### config.mk
export PLATFORM = asap7
export DESIGN_NAME = frame_readout_ctrl
export DESIGN_NICKNAME = d
export VERILOG_FILES = /design/src/rtl/frame_readout_ctrl_pkg.sv /design/src/rtl/frame_readout_ctrl_sat_counter8.sv /design/src/rtl/frame_readout_ctrl.sv
export SDC_FILE = /design/constraint.sdc
export NUM_CORES = 1
export LEC_CHECK = 0
export BUFFER_PORTS_ARGS = -buffer_cell BUFx2_ASAP7_75t_R
export CELL_PAD_IN_SITES_DETAIL_PLACEMENT = 1
export CELL_PAD_IN_SITES_GLOBAL_PLACEMENT = 2
export CORE_MARGIN = 1
export CORE_UTILIZATION = 40
export CORNER = TC
export DETAILED_ROUTE_END_ITERATION = 16
export PLACE_DENSITY = 0.92
export SLEW_MARGIN = 25
export SYNTH_ARGS = -nofsm -noshare
export SYNTH_HDL_FRONTEND = slang
export SYNTH_SLANG_ARGS = --single-unit
### constraint.sdc
# times in ps, capacitances in fF
create_clock -name clock -period 619 [get_ports clock]
set_input_delay 30.95 -clock clock [delete_from_list [all_inputs] [get_ports clock]]
set_output_delay 30.95 -clock clock [all_outputs]
set_load 5 [all_outputs]
### src/rtl/frame_readout_ctrl_pkg.sv
// Shared types and constants for the thermostat frame readout sequencer.
// Byte map of the decoded frame as presented by the frame multiplexer.
package frame_readout_ctrl_pkg;

    typedef enum logic [2:0] {
        ST_IDLE    = 3'd0,
        ST_HOLD    = 3'd1,
        ST_FETCH   = 3'd2,
        ST_PRESENT = 3'd3,
        ST_DONE    = 3'd4,
        ST_DRAIN   = 3'd5
    } state_e;

    localparam int FRAME_BYTES_DEFAULT   = 12;
    localparam int SETTLE_CYCLES_DEFAULT = 1;

    localparam logic [3:0] ADDR_ID0   = 4'd0;
    localparam logic [3:0] ADDR_ID1   = 4'd1;
    localparam logic [3:0] ADDR_ID2   = 4'd2;
    localparam logic [3:0] ADDR_ID3   = 4'd3;
    localparam logic [3:0] ADDR_ROOM0 = 4'd4;
    localparam logic [3:0] ADDR_ROOM1 = 4'd5;
    localparam logic [3:0] ADDR_SET0  = 4'd6;
    localparam logic [3:0] ADDR_SET1  = 4'd7;
    localparam logic [3:0] ADDR_STATE = 4'd8;
    localparam logic [3:0] ADDR_TAIL1 = 4'd9;
    localparam logic [3:0] ADDR_TAIL2 = 4'd10;
    localparam logic [3:0] ADDR_TAIL3 = 4'd11;

    function automatic logic [3:0] last_index(input int frame_bytes);
        last_index = 4'(frame_bytes - 1);
    endfunction

    // States during which the decoder must be frozen.
    function automatic logic is_readout_state(input state_e s);
        is_readout_state = (s == ST_HOLD) || (s == ST_FETCH) || (s == ST_PRESENT);
    endfunction

endpackage

### src/rtl/frame_readout_ctrl_sat_counter8.sv
// 8-bit event counter that sticks at 255 instead of wrapping.
module sat_counter8 (
    input  logic       clock,
    input  logic       reset_n,
    input  logic       inc,
    output logic [7:0] count
);

    logic [7:0] count_q;
    logic [7:0] count_d;

    // Next count: increment unless already saturated.
    always_comb begin
        count_d = count_q;
        if (inc && (count_q != 8'hFF)) begin
            count_d = count_q + 8'd1;
        end else begin
            count_d = count_q;
        end
    end

    // Count register.
    always_ff @(posedge clock or negedge reset_n) begin
        if (!reset_n) begin
            count_q <= 8'd0;
        end else begin
            count_q <= count_d;
        end
    end

    assign count = count_q;

endmodule

### src/rtl/frame_readout_ctrl.sv
// Reads a completed frame out of the byte multiplexer as a valid/ready stream,
// freezing the decoder during readout and pulsing frame_clear when done.
module frame_readout_ctrl
    import frame_readout_ctrl_pkg::*;
#(
    parameter int FRAME_BYTES   = FRAME_BYTES_DEFAULT,
    parameter int SETTLE_CYCLES = SETTLE_CYCLES_DEFAULT
) (
    input  logic       clock,
    input  logic       reset_n,
    input  logic       full,
    input  logic [7:0] mux_data,
    output logic [3:0] address,
    output logic       rx_enable,
    output logic [7:0] out_data,
    output logic       out_valid,
    input  logic       out_ready,
    output logic       frame_clear,
    output logic [7:0] dropped
);

    localparam logic [3:0] LAST_IDX    = last_index(FRAME_BYTES);
    localparam logic [3:0] SETTLE_INIT = 4'(SETTLE_CYCLES);

    state_e     state_q, state_d;
    logic [3:0] index_q, index_d;
    logic [3:0] settle_q, settle_d;
    logic [3:0] address_q, address_d;
    logic       rx_enable_q, rx_enable_d;
    logic [7:0] out_data_q, out_data_d;
    logic       out_valid_q, out_valid_d;
    logic       frame_clear_q, frame_clear_d;
    logic       full_q;
    logic       drop_inc_s;

    // Sequencer next-state, byte index and settle countdown.
    always_comb begin
        state_d     = state_q;
        index_d     = index_q;
        settle_d    = settle_q;
        out_data_d  = out_data_q;
        out_valid_d = out_valid_q;
        case (state_q)
            ST_IDLE: begin
                if (full) begin
                    state_d  = ST_HOLD;
                    index_d  = 4'd0;
                    settle_d = SETTLE_INIT;
                end else begin
                    state_d = ST_IDLE;
                end
            end
            ST_HOLD: begin
                if (settle_q <= 4'd1) begin
                    settle_d = 4'd0;
                    state_d  = ST_FETCH;
                end else begin
                    settle_d = settle_q - 4'd1;
                end
            end
            ST_FETCH: begin
                out_data_d  = mux_data;
                out_valid_d = 1'b1;
                state_d     = ST_PRESENT;
            end
            ST_PRESENT: begin
                if (out_ready) begin
                    out_valid_d = 1'b0;
                    if (index_q == LAST_IDX) begin
                        state_d = ST_DONE;
                    end else begin
                        index_d = index_q + 4'd1;
                        state_d = ST_FETCH;
                    end
                end else begin
                    state_d = ST_PRESENT;
                end
            end
            ST_DONE: begin
                state_d = ST_DRAIN;
            end
            ST_DRAIN: begin
                // Wait for the decoder to drop full so the same frame is not reread.
                if (!full) begin
                    state_d = ST_IDLE;
                end else begin
                    state_d = ST_DRAIN;
                end
            end
            default: begin
                state_d     = ST_IDLE;
                out_valid_d = 1'b0;
            end
        endcase
    end

    // Registered outputs derived from the state being entered.
    always_comb begin
        rx_enable_d   = !is_readout_state(state_d);
        frame_clear_d = (state_d == ST_DONE);
        if ((state_d == ST_FETCH) || (state_d == ST_PRESENT)) begin
            address_d = index_d;
        end else begin
            address_d = ADDR_ID0;
        end
    end

    assign drop_inc_s = full && !full_q && (state_q != ST_IDLE);

    // Sequencer and output registers.
    always_ff @(posedge clock or negedge reset_n) begin
        if (!reset_n) begin
            state_q       <= ST_IDLE;
            index_q       <= 4'd0;
            settle_q      <= 4'd0;
            address_q     <= 4'd0;
            rx_enable_q   <= 1'b1;
            out_data_q    <= 8'd0;
            out_valid_q   <= 1'b0;
            frame_clear_q <= 1'b0;
            full_q        <= 1'b0;
        end else begin
            state_q       <= state_d;
            index_q       <= index_d;
            settle_q      <= settle_d;
            address_q     <= address_d;
            rx_enable_q   <= rx_enable_d;
            out_data_q    <= out_data_d;
            out_valid_q   <= out_valid_d;
            frame_clear_q <= frame_clear_d;
            full_q        <= full;
        end
    end

    sat_counter8 u_dropped (
        .clock   (clock),
        .reset_n (reset_n),
        .inc     (drop_inc_s),
        .count   (dropped)
    );

    assign address     = address_q;
    assign rx_enable   = rx_enable_q;
    assign out_data    = out_data_q;
    assign out_valid   = out_valid_q;
    assign frame_clear = frame_clear_q;

endmodule

==> results_dict.tcl, run 1 <==
set metrics [dict create \
    outcome "complete, no violations" \
    yosysSeqAreaShare_pct 51.7 \
    vias 1791 \
    timing.final.ws_setup_ps 260 \
    dr.pass1.iters 3 \
    fin_tns_setup_ps 0 \
    dp_slack_ps 262 \
    hpwlAfterDp_um 351 \
    swShare_pct 44.4 \
    synth_xor_area_share_pct 1.99 \
    clockRootBuffer "BUFx2" \
    synth_comb_area_leader "simple AND/OR/NAND/NOR gates" \
    cts_buffers 5 \
    synth-simple-area-share_pct 20.9 \
    fmax_mhz 2790 \
    slew_headroom_pct 49.8 \
    ios 35 \
    core.rowCount 29 \
    cellInternalPower_mw 0.192 \
    crit_family "simple AND/OR/NAND/NOR gates" \
    drt-initial-drc-count 32 \
    final_nets 264 \
    cts_sinks 35 \
    highest_layer "M5" \
    nFillCells 457 \
    skew_ps 5.14 \
    crit_fanout 17 \
    slowest_delay_ps 101 \
    core_area_um2 62.2 \
    crit_cells 5 \
    switchingPower_mw 0.154 \
    synth-warning-count 1 \
    critPathArrivalTime_ps 397 \
    cpMaxStageDelayCell "DFFASRHQNx1" \
    ant_nets 0 \
    clk_path_buf_depth 2 \
    first_global_vias 1775 \
    cts_setup_buffers 0 \
    cp.required_ps 657 \
    rsz0062_at_grt "false" \
    cts_tree "built" \
    synth_top_area_share_pct 51.7 \
    m3WireLength_um 227 \
    cp_cell_sequence "INVx1 > AND3x1 > AOI221x1 > INVx3 > AND4x2" \
    holdPathStages 2 \
    wl_um 462 \
    power_density_mw_per_mm2 10800 \
    cp-start-kind "flip-flop" \
    hold_slack_ps 1.91 \
    dieArea_um2 100 \
    grt_pass1_wl_um 776 \
    worst_pin_slew_ps 161 \
    yosysTopAreaCell "DFFASRHQNx1" \
    synth_cells 175 \
    crit_buf_inv 2 \
    power_mw 0.346 \
    synth_top_cells_by_area "DFFASRHQNx1 52%, INVx1 6.0%, AO21x1 4.8%" \
    synth-seq-cells 35 \
    ff2ff_setup_slack_ps 260 \
    drive_above_1_share_pct 29.2 \
    gr-usage-all-layers_pct 6.00 \
    setup_violations 0 \
    antenna_cells 0 \
    ys_types 34 \
    peakVddDrop_mv 1.81 \
    synth-compound-area-share_pct 16.1 \
    synthFlopType "DFFASRHQNx1" \
    clkPwrFrac_pct 12.1 \
    die_w_um 10.0 \
    p_seq_share_pct 37.2 \
    portBuffers 34 \
    clock_latency_ps 51 \
    netlist_area_um2 25.6 \
    endpoint_kind "flip-flop" \
    die_h_um 10.0 \
    cap_violations 0 \
    wl_m4_um 30 \
    fin_crit_ps 359 \
    synth_fa_ha_area_share_pct 0 \
    hold_path.class "in -> reg" \
    htree_levels 2 \
    start_util_pct 41.3 \
    post_cts_resize_count 0 \
    clkSlewWorstSetupHoldPaths_ps 33 \
    synth.top_cells.by_count "35 x DFFASRHQNx1, 35 x INVx1, 14 x AO21x1, 13 x NOR2x1, 8 x AND3x1" \
    wl_m2_um 183 \
    async_reset_ff_share_pct 100 \
    globalRoute.totalOverflow 0 \
    fin_util_pct 51.5 \
    slew_violations 0 \
    fin_crit_sh_pct 58.0 \
    place_congestion 0.524 \
    drcViolationCount 0 \
    viasPerCell 5.76 \
    area_growth_pct 24.7 \
    p_comb_share_pct 50.7 \
    power.leakage_nw 19.2 \
    timing_worst_setup_path_type "reg -> reg" \
    syn_area_per_cell_um2 0.147 \
    wl_per_cell_um 1.49 \
    reg2regPathDepth 5 \
    timing.final.hold_violations 0 \
    grt_max_degree 36 \
]
## layout by cell type, fill, tap and decap left out
cell,instances
AND5x1,1
OR2x2,4
XNOR2x1,2
AND3x1,8
AOI221x1,1
OA211x2,4
AND3x4,1
NAND3x1,1
AO31x2,1
OAI22x1,1
BUFx8,2
INVx3,1
OR3x1,5
OAI21x1,4
OR4x1,5
BUFx2,48
OA21x2,4
INVx1,35
XNOR2x2,1
AND2x2,5
INVx2,1
AND4x1,1
DFFASRHQNx1,35
AO21x1,14
NOR2x1,13
AO221x1,1
AO22x1,1
OR5x1,3
AOI21x1,6
NAND2x1,7
AND4x2,2
TIEHIx1,35
## worst reg2reg max path, stage by stage, from the launching register on
cell         delay [ps]
DFFASRHQNx1         101
INVx1                30
AND3x1               88
AOI221x1             68
INVx3                23
AND4x2               37
## power by group through the flow
stage | combinational [mW] | clock (mW) | sequential [mW]
6_report | 0.175 | 0.0418 | 0.129
5_1_grt | 0.184 | 0.0440 | 0.131
4_1_cts | 0.177 | 0.0424 | 0.129
3_5_place_dp | 0.176 | 0 | 0.131
3_3_place_gp | 0.174 | 0 | 0.131
2_1_floorplan | 0.155 | 0 | 0.122
## kinds of logic (layout without fill, tap and decap cells)
| group | Yosys count | in the layout |
|---|---|---|
| AO/OA/AOI/OAI | 37 | 37 |
| XOR/XNOR | 3 | 3 |
| buffers and inverters | 43 | 87 |
| flip-flops | 35 | 35 |
| other | 1 | 35 |
| AND/OR/NAND/NOR | 56 | 56 |
## state kept, by name, summed over array words and instances (netlist names)
name,count
out_valid,1
address,4
index_q,4
settle_q,4
out_data,8
full_q,1
rx_enable,1
frame_clear,1
u_dropped.count,8
state_q,3
## metal layers
| metal | GRT usage, % | vias up |
|---|---|---|
| M7 | 0 | - |
| M4 | 2.05 | 29 |
| M6 | 0 | 0 |
| M2 | 13.1 | 988 |
| M3 | 11.9 | 87 |
| M5 | 2.14 | 0 |
| M1 | - | 687 |
## repair_timing
item	4_1_cts	5_1_grt
hold buffers	8	0
setup endpoints to repair	0	0
hold endpoints to repair	8	0
## path summary, 6_finish.rpt
kind                                         start                              to
max reg2reg                   state_q[1]$_DFF_PN0_            address[1]$_DFF_PN0_
min reg2reg                settle_q[3]$_DFFE_PN0P_         settle_q[3]$_DFFE_PN0P_
max                           state_q[1]$_DFF_PN0_            address[1]$_DFF_PN0_
min                                           full                full_q$_DFF_PN0_
min in group asynchronous                  reset_n  u_dropped.count[5]$_DFFE_PN0P_
max in group asynchronous                  reset_n             rx_enable$_DFF_PN1_
## final cells by class
cell class,count,area (µm²),share of cell area [%]
Sequential cell,35,13.3,41.5
Clock buffer,8,0.787,2.46
Tap cell,58,1.69,5.29
Timing Repair Buffer,42,3.06,9.57
Inverter,37,1.66,5.20
Multi-Input combinational cell,96,9.99,31.2
Tie cell,35,1.53,4.79
## stage by stage
stage,std cells,cell area (µm²)
floorplan,209,27.1
global placement,295,30.6
detailed placement,295,30.6
CTS,311,32.0
global route,311,32.0
finish,311,32.0
No activity file was read; power rests on OpenSTA's default activity.
==> run 2, diff against run 1 <==
--- a/config.mk
+++ b/config.mk
@@ -5,14 +5,15 @@
 export SDC_FILE = /design/constraint.sdc
 export NUM_CORES = 1
 export LEC_CHECK = 0
+export ABC_AREA = 1
 export BUFFER_PORTS_ARGS = -buffer_cell BUFx2_ASAP7_75t_R
 export CELL_PAD_IN_SITES_DETAIL_PLACEMENT = 1
 export CELL_PAD_IN_SITES_GLOBAL_PLACEMENT = 2
 export CORE_MARGIN = 1
-export CORE_UTILIZATION = 40
+export CORE_UTILIZATION = 38
 export CORNER = TC
 export DETAILED_ROUTE_END_ITERATION = 16
-export PLACE_DENSITY = 0.92
+export PLACE_DENSITY = 0.89
 export SLEW_MARGIN = 25
 export SYNTH_ARGS = -nofsm -noshare
 export SYNTH_HDL_FRONTEND = slang
==> constraint.sdc (replaced) <==
# times in ps, capacitances in fF
create_clock -name clock -period 360 [get_ports clock]
set_input_delay 18 -clock clock [delete_from_list [all_inputs] [get_ports clock]]
set_output_delay 18 -clock clock [all_outputs]
set_load 5 [all_outputs]
==> results_dict.tcl, run 2 <==
set metrics [dict create \
    timing.final.ws_setup_ps 82.3 \
    grt_max_degree 36 \
    synthFlopType "DFFASRHQNx1" \
    globalRoute.totalOverflow 0 \
    cts_buffers 5 \
    power.leakage_nw 21.7 \
    dp_slack_ps 85.7 \
    die_h_um 10.6 \
    fin_crit_ps 278 \
    core.rowCount 31 \
    first_global_vias 1890 \
    async_reset_ff_share_pct 100 \
    dp_cells 326 \
    clk_path_buf_depth 2 \
    synth_top_cells_by_area "DFFASRHQNx1 47%, NOR2x1 8.4%, NAND2x1 6.6%" \
    critPathArrivalTime_ps 312 \
    final_common_cell "BUFx2" \
    dr.pass1.iters 4 \
    netlist_area_um2 28.0 \
    m3WireLength_um 257 \
    synth.top_cells.by_count "41 x INVx1, 35 x DFFASRHQNx1, 27 x NOR2x1, 21 x NAND2x1, 13 x AOI21x1" \
    timing.final.hold_violations 0 \
    vias 1838 \
    clock_latency_ps 54 \
    dieArea_um2 112 \
    fin_cells 353 \
    yosysMostFrequentCell "INVx1" \
    drive_above_1_share_pct 28.9 \
    fmax_mhz 3600 \
    layout.cells.most_common_list "58 x BUFx2, 41 x INVx1, 35 x DFFASRHQNx1, 35 x TIEHIx1, 27 x NOR2x1" \
    htree_levels 2 \
    yosysSeqAreaShare_pct 47.3 \
    slew_headroom_pct 47.5 \
    skew_ps 5.82 \
    ctsHoldBuffers 19 \
    clkSlewWorstSetupHoldPaths_ps 38 \
    place_congestion 0.546 \
    cap_violations 0 \
    cts_sinks 35 \
    worst_pin_slew_ps 168 \
    cts_setup_buffers 0 \
    core_area_um2 71.4 \
    yosysTopAreaCell "DFFASRHQNx1" \
    slew_violations 0 \
    fin_crit_sh_pct 77.1 \
    peakVddDrop_mv 2.72 \
    synth-seq-cells 35 \
    drcViolationCount 0 \
    cp.required_ps 395 \
    wl_m4_um 26 \
    cp-start-kind "flip-flop" \
    hpwlAfterDp_um 378 \
    timing_worst_setup_path_type "reg -> reg" \
    wl_per_cell_um 1.41 \
    area_growth_pct 26.5 \
    ys_types 25 \
    nFillCells 524 \
    clockRootBuffer "BUFx2" \
    portBuffers 34 \
    synth_top_area_share_pct 47.3 \
    rsz0062_at_grt "false" \
    syn_area_per_cell_um2 0.141 \
    antenna_cells 0 \
    wl_um 499 \
    synth-warning-count 1 \
    drt-initial-drc-count 32 \
    multi_input_area_um2 12.3 \
    grt_pass1_wl_um 839 \
    ant_nets 0 \
    setup_violations 0 \
    ios 35 \
    viasPerCell 5.21 \
    hold_path.class "in -> async" \
    synth_cells 199 \
    gr-usage-all-layers_pct 5.83 \
    endpoint_kind "flip-flop" \
    cts_tree "built" \
    final_nets 302 \
    wl_m2_um 192 \
    register_area_um2 13.3 \
    power_density_mw_per_mm2 16600 \
    start_util_pct 39.2 \
    die_w_um 10.6 \
    post_cts_resize_count 0 \
    fin_tns_setup_ps 0 \
    outcome "complete, no violations" \
    crit_fanout 19 \
    hold_slack_ps 2.57 \
]
[run 2: worst paths after layout]
kind                                           end  cells after the start                    start  slack (ps)
max                           address[1]$_DFF_PN0_                      7     state_q[1]$_DFF_PN0_          82
min                        settle_q[1]$_DFFE_PN0P_                      2                  reset_n           3
max reg2reg                   address[1]$_DFF_PN0_                      7     state_q[1]$_DFF_PN0_          82
min reg2reg                settle_q[3]$_DFFE_PN0P_                      1  settle_q[3]$_DFFE_PN0P_          57
max in group asynchronous      rx_enable$_DFF_PN1_                      2                  reset_n         278
min in group clock                full_q$_DFF_PN0_                      3                     full           3
[run 2: cell type report]
class,instances,area share (%)
Inverter,45,5.92
Multi-Input combinational cell,115,34.7
Tie cell,35,4.32
Clock buffer,5,1.03
Clock inverter,3,0.658
Sequential cell,35,37.4
Timing Repair Buffer,53,10.9
Tap cell,62,5.10
[run 2: metal layers]
layer  track usage, %  share of wire (%)
M7                  0                  0
M5               2.23                4.6
M4               2.10                5.2
M3               12.2                 52
M6                  0                  0
M2               11.9                 38
[run 2: metrics by stage]
stage | area [µm²] | total power, mW | util (%)
after global placement | 33.5 | 0.527 | 46.9
after detailed placement | 33.5 | 0.530 | 46.9
final | 35.5 | 0.588 | 49.7
after global routing | 35.5 | 0.611 | 49.7
after CTS | 35.5 | 0.593 | 49.7
after floorplan | 29.5 | 0.475 | -
[run 2: kinds of logic after synthesis]
kind of cell | Yosys count | share of synthesized area, %
xor gates and xnor gates | 8 | 4.58
buffers and inverters | 48 | 8.64
DFF | 35 | 47.3
and+or+nand+nor | 68 | 24.4
AOI/OAI and AO/OA | 39 | 14.9
other | 1 | 0.156
[run 2: report_power, final]
part / internal [mW] / switching, mW / total [mW] / leakage [nW]
clock: 0.0179 / 0.0427 / 0.0605 / 0.597
sequential: 0.159 / 0.0427 / 0.202 / 5.75
combinational: 0.119 / 0.206 / 0.325 / 15.3
[run 2: critical path, cell delays in order, from the launching register on]
cell	delay [ps]
DFFASRHQNx1	95
INVx4	17
NAND2x2	17
NOR2x2	47
AOI21x1	28
NAND2x2	25
INVx5	14
AOI21x1	14
